File: src/rtl/clock_time_setter_if.sv
// Key-press inputs and time/blink outputs of the clock time setter.
// The master side drives the key pulses; the slave side is the setter itself.
interface clock_time_setter_if;
    logic       tick_1hz;
    logic       press_mode;
    logic       press_inc;
    logic [4:0] hour;
    logic [5:0] minute;
    logic [5:0] second;
    logic [1:0] set_mode;
    logic       blank_hour;
    logic       blank_min;

    modport master (
        output tick_1hz, press_mode, press_inc,
        input  hour, minute, second, set_mode, blank_hour, blank_min
    );

    modport slave (
        input  tick_1hz, press_mode, press_inc,
        output hour, minute, second, set_mode, blank_hour, blank_min
    );
endinterface

File: src/rtl/clock_time_setter.sv
// Time-of-day registers with a RUN / SET_HOUR / SET_MIN edit FSM, an edit
// timeout back to RUN, and a blink phase for the field being edited.
module clock_time_setter #(
    parameter int HOUR_MAX   = 23,
    parameter int MIN_MAX    = 59,
    parameter int SEC_MAX    = 59,
    parameter int BLINK_HALF = 250,
    parameter int TIMEOUT    = 10000
) (
    input  logic                 clk,
    input  logic                 rst_N,
    clock_time_setter_if.slave   bus
);
    localparam int TO_W = (TIMEOUT > 1) ? $clog2(TIMEOUT) : 1;
    localparam int BL_W = (BLINK_HALF > 1) ? $clog2(BLINK_HALF) : 1;
    localparam logic [1:0] S_RUN  = 2'b00;
    localparam logic [1:0] S_HOUR = 2'b01;
    localparam logic [1:0] S_MIN  = 2'b10;

    logic [1:0]      r_state, w_nxt_state;
    logic [4:0]      r_hour, w_hour;
    logic [5:0]      r_min, w_min, r_sec, w_sec;
    logic [TO_W-1:0] r_to_cnt, w_to_cnt;
    logic [BL_W-1:0] r_bl_cnt, w_bl_cnt;
    logic            r_phase, w_phase;
    logic            r_blank_hour, w_blank_hour, r_blank_min, w_blank_min;
    logic            w_press, w_edit, w_timeout, w_nxt_edit, w_entry;

    assign w_press   = bus.press_mode | bus.press_inc;
    assign w_edit    = (r_state == S_HOUR) || (r_state == S_MIN);
    assign w_timeout = w_edit && !w_press && (r_to_cnt == TO_W'(TIMEOUT - 1));

    always_ff @(posedge clk or negedge rst_N) begin
        if (!rst_N) r_state <= S_RUN;
        else        r_state <= w_nxt_state;
    end

    // Mode always wins over inc; the encoding 11 falls back to RUN.
    always_comb begin
        w_nxt_state = S_RUN;
        case (r_state)
            S_RUN:   w_nxt_state = bus.press_mode ? S_HOUR : S_RUN;
            S_HOUR:  w_nxt_state = bus.press_mode ? S_MIN  : (w_timeout ? S_RUN : S_HOUR);
            S_MIN:   w_nxt_state = bus.press_mode ? S_RUN  : (w_timeout ? S_RUN : S_MIN);
            default: w_nxt_state = S_RUN;
        endcase
    end

    always_comb begin
        w_hour = r_hour;
        w_min  = r_min;
        w_sec  = r_sec;
        case (r_state)
            S_RUN: begin
                if (bus.tick_1hz) begin
                    if (r_sec == 6'(SEC_MAX)) begin
                        w_sec = '0;
                        if (r_min == 6'(MIN_MAX)) begin
                            w_min  = '0;
                            w_hour = (r_hour == 5'(HOUR_MAX)) ? 5'd0 : r_hour + 5'd1;
                        end else begin
                            w_min = r_min + 6'd1;
                        end
                    end else begin
                        w_sec = r_sec + 6'd1;
                    end
                end
            end
            S_HOUR: if (bus.press_inc && !bus.press_mode)
                        w_hour = (r_hour == 5'(HOUR_MAX)) ? 5'd0 : r_hour + 5'd1;
            S_MIN:  if (bus.press_inc && !bus.press_mode)
                        w_min = (r_min == 6'(MIN_MAX)) ? 6'd0 : r_min + 6'd1;
            default: ;
        endcase
        // Leaving edit (mode exit from SET_MIN or timeout) restarts the minute.
        if (w_edit && (w_nxt_state == S_RUN)) w_sec = '0;

        w_nxt_edit = (w_nxt_state == S_HOUR) || (w_nxt_state == S_MIN);
        w_entry    = w_nxt_edit && (w_nxt_state != r_state);

        w_to_cnt = (!w_nxt_edit || w_entry || w_press) ? '0 : r_to_cnt + TO_W'(1);

        w_bl_cnt = r_bl_cnt;
        w_phase  = r_phase;
        if (!w_nxt_edit || w_entry || bus.press_inc) begin
            w_bl_cnt = '0;
            w_phase  = 1'b0;
        end else if (r_bl_cnt == BL_W'(BLINK_HALF - 1)) begin
            w_bl_cnt = '0;
            w_phase  = ~r_phase;
        end else begin
            w_bl_cnt = r_bl_cnt + BL_W'(1);
        end

        w_blank_hour = (w_nxt_state == S_HOUR) && w_phase;
        w_blank_min  = (w_nxt_state == S_MIN)  && w_phase;
    end

    always_ff @(posedge clk or negedge rst_N) begin
        if (!rst_N) begin
            r_hour       <= '0;
            r_min        <= '0;
            r_sec        <= '0;
            r_to_cnt     <= '0;
            r_bl_cnt     <= '0;
            r_phase      <= 1'b0;
            r_blank_hour <= 1'b0;
            r_blank_min  <= 1'b0;
        end else begin
            r_hour       <= w_hour;
            r_min        <= w_min;
            r_sec        <= w_sec;
            r_to_cnt     <= w_to_cnt;
            r_bl_cnt     <= w_bl_cnt;
            r_phase      <= w_phase;
            r_blank_hour <= w_blank_hour;
            r_blank_min  <= w_blank_min;
        end
    end

    assign bus.hour       = r_hour;
    assign bus.minute     = r_min;
    assign bus.second     = r_sec;
    assign bus.set_mode   = r_state;
    assign bus.blank_hour = r_blank_hour;
    assign bus.blank_min  = r_blank_min;
endmodule

File: src/flat_wrapper.sv
// flat-port wrapper written by rule: the top's interface ports become plain ports
module clock_time_setter_flat 
#(
    parameter int HOUR_MAX   = 23,
    parameter int MIN_MAX    = 59,
    parameter int SEC_MAX    = 59,
    parameter int BLINK_HALF = 250,
    parameter int TIMEOUT    = 10000
)
  (clk, rst_N, bus_tick_1hz, bus_press_mode, bus_press_inc, bus_hour, bus_minute, bus_second, bus_set_mode, bus_blank_hour, bus_blank_min);
  clock_time_setter_if bus_i ();
  input  logic clk;
  input  logic rst_N;
  input wire logic [$bits(bus_i.tick_1hz)-1:0] bus_tick_1hz;
  input wire logic [$bits(bus_i.press_mode)-1:0] bus_press_mode;
  input wire logic [$bits(bus_i.press_inc)-1:0] bus_press_inc;
  output wire logic [$bits(bus_i.hour)-1:0] bus_hour;
  output wire logic [$bits(bus_i.minute)-1:0] bus_minute;
  output wire logic [$bits(bus_i.second)-1:0] bus_second;
  output wire logic [$bits(bus_i.set_mode)-1:0] bus_set_mode;
  output wire logic [$bits(bus_i.blank_hour)-1:0] bus_blank_hour;
  output wire logic [$bits(bus_i.blank_min)-1:0] bus_blank_min;
  assign bus_i.tick_1hz = bus_tick_1hz;
  assign bus_i.press_mode = bus_press_mode;
  assign bus_i.press_inc = bus_press_inc;
  assign bus_hour = bus_i.hour;
  assign bus_minute = bus_i.minute;
  assign bus_second = bus_i.second;
  assign bus_set_mode = bus_i.set_mode;
  assign bus_blank_hour = bus_i.blank_hour;
  assign bus_blank_min = bus_i.blank_min;
  clock_time_setter #(.HOUR_MAX(HOUR_MAX), .MIN_MAX(MIN_MAX), .SEC_MAX(SEC_MAX), .BLINK_HALF(BLINK_HALF), .TIMEOUT(TIMEOUT)) u_core (.clk(clk), .rst_N(rst_N), .bus(bus_i));
endmodule
File: config.mk
export PLATFORM = asap7
export DESIGN_NAME = clock_time_setter_flat
export DESIGN_NICKNAME = d
export VERILOG_FILES = /design/src/rtl/clock_time_setter_if.sv /design/src/rtl/clock_time_setter.sv /design/src/flat_wrapper.sv
export SDC_FILE = /design/constraint.sdc
export NUM_CORES = 1
export LEC_CHECK = 0
export ABC_CLOCK_PERIOD_IN_PS = 560
export BUFFER_PORTS_ARGS = -buffer_cell BUFx2_ASAP7_75t_R
export CORE_ASPECT_RATIO = 0.8
export CORE_MARGIN = 1.5
export CORE_UTILIZATION = 63
export CORNER = BC
export DETAILED_ROUTE_END_ITERATION = 7
export MAX_ROUTING_LAYER = M5
export PLACE_DENSITY_LB_ADDON = 0.08
export SYNTH_ARGS = -nofsm -noshare
export SYNTH_HDL_FRONTEND = slang
export SYNTH_SLANG_ARGS = --single-unit
File: constraint.sdc
# times in ps, capacitances in fF
create_clock -name clk -period 560 [get_ports clk]
set_clock_uncertainty 20 [all_clocks]
set_input_delay 112 -clock clk [delete_from_list [all_inputs] [get_ports clk]]
set_output_delay 112 -clock clk [all_outputs]
set_load 1 [all_outputs]
File: asap7_excerpts/config.mk
# Some lines of asap7/config.mk
# The design's config.mk overrides what is set with ?=.
export DONT_USE_CELLS          = *x1p*_ASAP7* *xp*_ASAP7*
export DONT_USE_CELLS          += SDF* ICG*
export PLACE_DENSITY ?= 0.60
export MIN_ROUTING_LAYER       ?= M2
export MIN_CLK_ROUTING_LAYER   ?= M4
export MAX_ROUTING_LAYER       ?= M7
File: asap7_excerpts/tech.lef
# Some lines of asap7/lef/asap7_tech_1x_201209.lef
LAYER M1
  TYPE ROUTING ;
  DIRECTION VERTICAL ;
  PITCH 0.036 ;
  WIDTH 0.018 ;
END M1
LAYER M2
  TYPE ROUTING ;
  DIRECTION HORIZONTAL ;
  WIDTH 0.018 ;
  PITCH 0.045 0.036 ;
END M2
LAYER M3
  TYPE ROUTING ;
  DIRECTION VERTICAL ;
  PITCH 0.036 ;
  WIDTH 0.018 ;
END M3
LAYER M4
  TYPE ROUTING ;
  DIRECTION HORIZONTAL ;
  PITCH 0.048 ;
  WIDTH 0.024 ;
END M4
LAYER M5
  TYPE ROUTING ;
  DIRECTION VERTICAL ;
  PITCH 0.048 ;
  WIDTH 0.024 ;
END M5
LAYER M6
  TYPE ROUTING ;
  DIRECTION HORIZONTAL ;
  PITCH 0.064 ;
  WIDTH 0.032 ;
END M6
LAYER M7
  TYPE ROUTING ;
  DIRECTION VERTICAL ;
  PITCH 0.064 ;
  WIDTH 0.032 ;
  TYPE ROUTING ;
  DIRECTION VERTICAL ;
END M7
# Some lines of asap7/lef/asap7sc7p5t_28_R_1x_220121a.lef
SITE asap7sc7p5t
  CLASS CORE ;
  SIZE 0.054 BY 0.270 ;
END asap7sc7p5t
File: asap7_excerpts/setRC.tcl
# Some lines of asap7/setRC.tcl
# kohm/um and fF/um, for estimates until the routed wires are extracted.
set_layer_rc -layer M2 -resistance 4.62311E-02 -capacitance 1.84542E-01
set_layer_rc -layer M3 -resistance 3.63251E-02 -capacitance 1.53955E-01
set_layer_rc -layer M4 -resistance 2.03083E-02 -capacitance 1.89434E-01
set_layer_rc -layer M5 -resistance 1.93005E-02 -capacitance 1.71593E-01
set_layer_rc -layer M6 -resistance 1.18619E-02 -capacitance 1.76146E-01
set_layer_rc -layer M7 -resistance 1.25311E-02 -capacitance 1.47030E-01
set_wire_rc -signal -resistance 3.23151E-02 -capacitance 1.73323E-01
set_wire_rc -clock -resistance 5.13971E-02 -capacitance 1.44549E-01
File: asap7_excerpts/cells.lib
/* Excerpt of the cell library that the flow read, with its values unchanged. Cells: for some kinds
   of gate, the type with the most instances after synthesis. Some cells of the worst setup path
   after synthesis are included. Some of that path's arcs have their delay table, with only the
   index points near the path's slews and loads. All files have the units and conditions of the
   first. Everything else is left out. */
/* asap7/lib/NLDM/asap7sc7p5t_AO_RVT_FF_nldm_211120.lib.gz */
library (asap7sc7p5t_AO_RVT_FF_nldm_211120) {
  delay_model : table_lookup;
  capacitive_load_unit (1,ff);
  leakage_power_unit : "1pW";
  time_unit : "1ps";
  voltage_unit : "1V";
  nom_temperature : 0;
  nom_voltage : 0.77;
  operating_conditions (PVT_0P77V_0C) {
    process : 1;
    temperature : 0;
    voltage : 0.77;
  }
  lu_table_template (delay_template_7x7_x1) {
    variable_1 : input_net_transition;
    variable_2 : total_output_net_capacitance;
  }
  cell (AO21x1_ASAP7_75t_R) {
    area : 0.08748;
    pin (Y) {
      direction : output;
      function : "(A1 * A2) + (B)";
      timing () {
        related_pin : "A2";
        timing_sense : positive_unate;
        timing_type : combinational;
        cell_fall (delay_template_7x7_x1) {
          index_1 ("5, 10, 20");
          index_2 ("2.88, 5.76");
          values ( \
            "19.4653, 26.3651", \
            "20.8193, 27.7271", \
            "23.4778, 30.3877" \
          );
        }
      }
    }
    pin (A1) {
      direction : input;
      capacitance : 0.620008;
    }
    pin (A2) {
      direction : input;
      capacitance : 0.634173;
    }
    pin (B) {
      direction : input;
      capacitance : 0.634463;
    }
  }
}
/* asap7/lib/NLDM/asap7sc7p5t_INVBUF_RVT_FF_nldm_220122.lib.gz */
library (asap7sc7p5t_INVBUF_RVT_FF_nldm_211120) {
  cell (INVx1_ASAP7_75t_R) {
    area : 0.04374;
    leakage_power () {
      value : 32.6162;
    }
    pin (Y) {
      direction : output;
      function : "!A";
    }
    pin (A) {
      direction : input;
      capacitance : 0.683716;
    }
  }
}
/* asap7/lib/NLDM/asap7sc7p5t_SIMPLE_RVT_FF_nldm_211120.lib.gz */
library (asap7sc7p5t_SIMPLE_RVT_FF_nldm_250407) {
  lu_table_template (delay_template_7x7) {
    variable_1 : input_net_transition;
    variable_2 : total_output_net_capacitance;
  }
  cell (NAND2x1_ASAP7_75t_R) {
    area : 0.08748;
    cell_leakage_power : 73.0228;
    leakage_power () {
      value : 73.0228;
    }
    pin (Y) {
      direction : output;
      function : "(!A) + (!B)";
      timing () {
        related_pin : "A";
        timing_sense : negative_unate;
        timing_type : combinational;
        cell_fall (delay_template_7x7) {
          index_1 ("5, 10, 20");
          index_2 ("0.72, 1.44, 2.88");
          values ( \
            "5.66927, 7.16922, 10.1039", \
            "6.52672, 8.19198, 11.166", \
            "7.63134, 9.55224, 12.9468" \
          );
        }
      }
      timing () {
        related_pin : "B";
        timing_sense : negative_unate;
        timing_type : combinational;
        cell_rise (delay_template_7x7) {
          index_1 ("5, 10, 20, 40");
          index_2 ("0.72, 1.44");
          values ( \
            "6.22961, 8.31209", \
            "7.80387, 9.91639", \
            "10.0462, 12.84", \
            "13.3297, 16.99" \
          );
        }
      }
    }
    pin (A) {
      direction : input;
      capacitance : 1.07898;
    }
    pin (B) {
      direction : input;
      capacitance : 1.08055;
    }
  }
  cell (OR4x1_ASAP7_75t_R) {
    area : 0.10206;
    pin (Y) {
      direction : output;
      function : "(A) + (B) + (C) + (D)";
      timing () {
        related_pin : "D";
        timing_sense : positive_unate;
        timing_type : combinational;
        cell_fall (delay_template_7x7) {
          index_1 ("5, 10, 20, 40");
          index_2 ("0.72, 1.44, 2.88, 5.76");
          values ( \
            "25.4774, 28.3551, 33.0621, 40.9857", \
            "26.2724, 29.148, 33.85, 41.7729", \
            "27.7786, 30.6621, 35.3639, 43.2724", \
            "30.1552, 33.0999, 37.8695, 45.8455" \
          );
        }
      }
    }
    pin (A) {
      direction : input;
      capacitance : 0.65693;
    }
    pin (B) {
      direction : input;
      capacitance : 0.613645;
    }
    pin (C) {
      direction : input;
      capacitance : 0.612334;
    }
    pin (D) {
      direction : input;
      capacitance : 0.630443;
    }
  }
}
/* asap7/lib/NLDM/asap7sc7p5t_SEQ_RVT_FF_nldm_220123.lib */
library (asap7sc7p5t_SEQ_RVT_FF_nldm_220123) {
  cell (DFFASRHQNx1_ASAP7_75t_R) {
    area : 0.37908;
    leakage_power () {
      value : 190.671;
    }
    pin (QN) {
      direction : output;
      function : "IQN";
    }
    pin (CLK) {
      direction : input;
      capacitance : 0.503152;
    }
    pin (D) {
      direction : input;
      capacitance : 0.623429;
    }
    pin (RESETN) {
      direction : input;
      capacitance : 0.802909;
    }
    pin (SETN) {
      direction : input;
      capacitance : 1.16446;
    }
    ff (IQN,IQNN) {
      clear : "!SETN";
      clocked_on : "CLK";
      next_state : "!D";
      preset : "!RESETN";
    }
  }
}
# Yosys cells after proc, flatten, opt, wreduce, memory -nomap -nowiden
# Index checks and enable logic that the tools add are counted.
dict set report classes {
  reduce_logical 24
  n_div 0
  n_bitwise 2
  n_mux 26
  n_eq_ne 15
  add_sub_neg 5
  magnitude_cmp 0
  n_shift 0
  n_mul 0
}
# operator count
set op_table {}
lappend op_table {{$mux 6} 8}
lappend op_table {{$mux 5} 5}
lappend op_table {{$mux 8} 2}
lappend op_table {{$add 14x1->14 const B} 1}
lappend op_table {{$eq 14x14->1 const B} 1}
lappend op_table {{$mux 14} 1}
lappend op_table {{$add 6x1->6 const B} 2}
lappend op_table {{$eq 6x6->1 const B} 2}
lappend op_table {{$pmux 6 s2} 1}
lappend op_table {{$pmux 5 s2} 1}
lappend op_table {{$add 8x1->8 const B} 1}
lappend op_table {{$eq 8x8->1 const B} 1}
lappend op_table {{$reduce_bool 2->1} 4}
lappend op_table {{$logic_and 1x1->1} 7}
lappend op_table {{$mux 2} 3}
lappend op_table {{$ne 2x2->1 const B} 3}
lappend op_table {{$pmux 2 s3} 1}
lappend op_table {{$add 5x1->5 const B} 1}
lappend op_table {{$eq 5x5->1 const B} 1}
lappend op_table {{$logic_or 1x1->1} 5}
lappend op_table {{$reduce_and 5->1} 1}
lappend op_table {{$eq 2x1->1 const B} 2}
lappend op_table {{$eq 2x2->1 const B} 2}
lappend op_table {{$logic_not 2->1} 2}
lappend op_table {{other kinds (8)} 14}
dict set report word_totals {
  inputBits 5
  n_memories 0
  latchBits 0
  ff_bits 44
  romBits 0
  mem_bits_rw 0
  wordCells 81
}

# Logic depth before layout (Yosys ltp)
dict set report logic_depth {
  ltp_word 14
  depth_mapped 6
  depth_no_buf 5
}

# Least setup slack after synthesis
# No wires, ideal clock.
dict set report synth_timing {
  path_type {in2reg}
  start {in bus_tick_1hz}
  end {reg u_core.r_min[5] (netlist: u_core.bus.minute[5])}
  arrival_ps 216.9
  setup_time_ps 15.0
  n_path_buf 0
  path_stages 5
  slack_ps 308.1
  cell_sequence {NAND2x1 OR4x1 AO21x1 OR4x1 NAND2x1}
}
dict set report synth_via {
  elab_chain_len 2
}
# element line
set synth_rtl {}
lappend synth_rtl {{from (decl)} flat_wrapper.sv:14} ;# input wire logic [$bits(bus_i.tick_1hz)-1:0] bus_tick_1hz;
lappend synth_rtl {{$ne 2x2->1 (no source line)} -}
lappend synth_rtl {{$reduce_and 4->1 (no source line)} -}
lappend synth_rtl {{to (signal assigned)} clock_time_setter.sv:111} ;# r_min <= w_min;
lappend synth_rtl {{to (decl)} clock_time_setter.sv:22} ;# logic [5:0] r_min, w_min, r_sec, w_sec;
# Every way passes these cells.
# A chain may end at the register's enable or synchronous reset.

# Final worst setup path
dict set report layout_timing {
  start {reg u_core.r_state[1] (netlist: u_core.bus.set_mode[1])}
  end {out bus_set_mode[1]}
}
# element line
set layout_lines {}
lappend layout_lines {{from (decl)} clock_time_setter.sv:20} ;# logic [1:0] r_state, w_nxt_state;
lappend layout_lines {{from (signal assigned)} clock_time_setter.sv:35} ;# else r_state <= w_nxt_state;
lappend layout_lines {{to (decl)} flat_wrapper.sv:20} ;# output wire logic [$bits(bus_i.set_mode)-1:0] bus_set_mode;
# No word-level cell between the ends.

# Use of the excerpt's cells after synthesis
# lib_cell count area_um2
set synth_cells_by_type {}
lappend synth_cells_by_type {DFFASRHQNx1 44 16.680}
lappend synth_cells_by_type {NAND2x1 28 2.449}
lappend synth_cells_by_type {INVx1 26 1.137}
lappend synth_cells_by_type {OR4x1 10 1.021}
lappend synth_cells_by_type {AO21x1 9 0.787}
lappend synth_cells_by_type {{other types (30)} 110 11.795}
lappend synth_cells_by_type {total 227 33.869}

# Cell delays on the worst setup path before layout
# No wires, ideal clock.
dict set report synth_path_start {
  path_type {in2reg}
  input_arrival_ps 112.0
}
# lib_cell pins edges in_slew_ps fanout load_fF arc_delay_ps
set synth_path_arcs {}
lappend synth_path_arcs {NAND2x1 A->Y rise->fall 0.0 1 0.63 4.6}
lappend synth_path_arcs {OR4x1 D->Y fall->fall 9.6 3 2.35 32.1}
lappend synth_path_arcs {AO21x1 A2->Y fall->fall 18.3 7 5.68 29.7}
lappend synth_path_arcs {OR4x1 D->Y fall->fall 30.5 1 1.08 30.5}
lappend synth_path_arcs {NAND2x1 B->Y fall->rise 12.3 1 0.62 8.0}
dict set report synth_path_end {
  arrival_ps 216.9
  required_ps 525.0
  slack_ps 308.1
}

==> impl_metrics.yaml <==
detailed_routing:
  vias_per_cell: 6.52
  drtIter0Drc: 63
  wl_m2_um: 229
  dr_wl_m4_um: 42
  wl_um: 526
  highest_layer: "M5"
  final_antenna_net_count: 0
  first_pass_iters: 4
  route.m3.wl_um: 241
  vias: 2249
  wire_per_inst_um: 1.52
  drc_errors: 0
clock_network:
  cts_buffer_depth: 2
  holdBufCountCts: 0
  clock-root-buffer: "BUFx2"
  cts_made_buffers: 5
  cts_resized: 0
  postCtsSetupBuffers: 0
  clock_sinks: 44
  cts_tree: "built"
  clk_pin_slew_worst_paths_ps: 29
  clock_latency_ps: 40
  h-tree-depth: 2
setup_path:
  start_kind: "flip-flop"
  cp_max_fo: 12
  reg2reg_depth: 5
  arrival_ps: 168
  crit_required_ps: 428
  critPathKind: "reg -> out"
  worstSetupEndpointType: "primary output"
place:
  dp_cells: 337
  gp_congestion: 0.553
  port_buffers: 25
  dp_hpwl_um: 389
synthesis:
  synth_top_cells_by_count: "44 x DFFASRHQNx1, 28 x NAND2x1, 26 x INVx1, 21 x AND3x1, 11 x OR3x1"
  synth.avg_cell_area_sq_um: 0.149
  async_flop_share_pct: 100
  synth_top_area_share_pct: 49.2
  syn_area_sq_um: 33.9
  synthDistinctLibCells: 35
  synth_ff_type: "DFFASRHQNx1"
  synth-warning-count: 1
  synthTopCellsByArea: "DFFASRHQNx1 49%, NAND2x1 7.2%, AND3x1 5.4%, INVx1 3.4%, OR4x1 3.0%"
  postSynthCellCount: 227
  synth_area_leader_cell: "DFFASRHQNx1"
  ys_seq_area_share_pct: 49.2
  synth.most_common_cell: "DFFASRHQNx1"
  synth_seq_cells: 44
floorplan:
  io-pin-count: 26
  die_area_sq_um: 107
  start_util_pct: 66.9
  die_h_um: 9.56
  rows: 23
  die_w_um: 11.2
  core_area_sq_um: 50.6
sta:
  worst_slew_pin_slew_ps: 141
  relSlewSlack_pct: 55.8
  fin_tns_setup_ps: 0
  maxSlewViolCount: 0
  max_freq_mhz: 3330
  timing.final.crit_share_pct: 53.6
  hold_viol_final: 0
  setup-violations-final: 0
  rsz0062_at_grt: "false"
  finalCriticalPeriod_ps: 300
run_status:
  outcome: "complete, no violations"
hold_path:
  worst_hold_path.num_cells: 1
  hold_class: "reg -> reg"
pwr:
  ir_drop_mv: 4.55
  p_per_area_mw_per_mm2: 9570
  leakage_uw: 0.0183
global_route:
  grt_max_degree: 45
  grt-ovfl-total: 0
  grt_use_total_pct: 7.95
  grt_pass1_vias: 1987
  grt_first_pass_wirelength_um: 867
layout:
  diodes: 0
  synthToLayoutAreaGrowth_pct: 16.3
  fin_nets: 303
  final_cells: 345
  drive_gt1_share_pct: 26.4
run:
  drv_cap: 0
==> logic make-up after synthesis <==
kind of cell	Yosys count	share of synthesized area, %
compound gates	26	8.91
xor+xnor	12	5.68
buf+inv	31	4.43
flops	44	49.2
other cells	1	0.129
simple gates	113	31.6
==> metal layers <==
metal | global-route usage (%) | up-vias
M1 | - | 872
M2 | 15.7 | 1225
M3 | 11.0 | 129
M4 | 1.75 | 23
M5 | 1.52 | 0
M6 | - | 0
M7 | - | -
==> critical path: stages, from the launching register on <==
cell	delay [ps]
DFFASRHQNx1	76
INVx1	31
BUFx2	20
==> worst paths after layout <==
kind	endpoint	from	slack [ps]
min in group asynchronous	u_core.r_to_cnt[12]	rst_N	75
min reg2reg	u_core.bus.minute[4]	u_core.bus.minute[4]	23
max	bus_set_mode[1]	u_core.bus.set_mode[1]	260
max in group asynchronous	u_core.bus.minute[4]	rst_N	417
min	u_core.bus.minute[4]	u_core.bus.minute[4]	23
max reg2reg	u_core.bus.blank_min	u_core.bus.set_mode[1]	304
==> per-stage QoR <==
step / power [uW] / utilization (%) / instance area, sq um / hold WS [ps] / worst slack (ps)
after detailed placement: 313 / 76.2 / 38.6 / 22.7 / 282
after global routing: 390 / 77.8 / 39.4 / 24.8 / 253
final: 377 / 77.8 / 39.4 / 23.3 / 260
after floorplan: 276 / - / 35.8 / 20.4 / 308
after global placement: 312 / 76.2 / 38.6 / 22.5 / 284
after CTS: 379 / 77.8 / 39.4 / 23.6 / 258
==> cells in the final DEF (no fill, tap or decap) <==
cell         count
DFFASRHQNx1     44
TIEHIx1         44
BUFx2           30
NAND2x1         28
INVx1           26
AND3x1          21
OR3x1           11
OR4x1           10
AND2x2          10
AO21x1           9
AND4x1           9
OAI21x1          8
XOR2x2           6
XNOR2x2          6
OR2x2            4
NOR2x1           4
OA21x2           3
OR5x1            2
OR4x2            2
OR3x2            2
OR2x4            2
OR3x4            2
AND5x1           2
BUFx8            2
INVx2            1
OA31x2           1
OR5x2            1
AND2x4           1
AND3x2           1
AO31x2           1
NAND3x1          1
OA22x2           1
AO21x2           1
OA211x2          1
AOI211x1         1
INVx3            1
==> power breakdown <==
part           internal, uW  switching (uW)
combinational          78.4            74.1
sequential              119            38.7
clock                  29.2            37.9
==> state kept, by name (all words and copies together), names as in the netlist <==
signal / cells
u_core.bus.blank_hour: 1
u_core.r_phase: 1
u_core.bus.blank_min: 1
u_core.bus.second: 6
u_core.bus.minute: 6
u_core.bus.hour: 5
u_core.r_to_cnt: 14
u_core.r_bl_cnt: 8
u_core.bus.set_mode: 2
==> layout make-up <==
type,count,area (sq um)
well taps,46,1.34
tie cells,44,1.92
inverters,27,1.20
flip-flops and latches,44,16.7
clock buffers,7,0.714
clock inverters,1,0.0729
repair buffers,25,1.82
fillers,255,11.2
multi-input cells,151,15.6
Power figures use the tool's default switching activity.
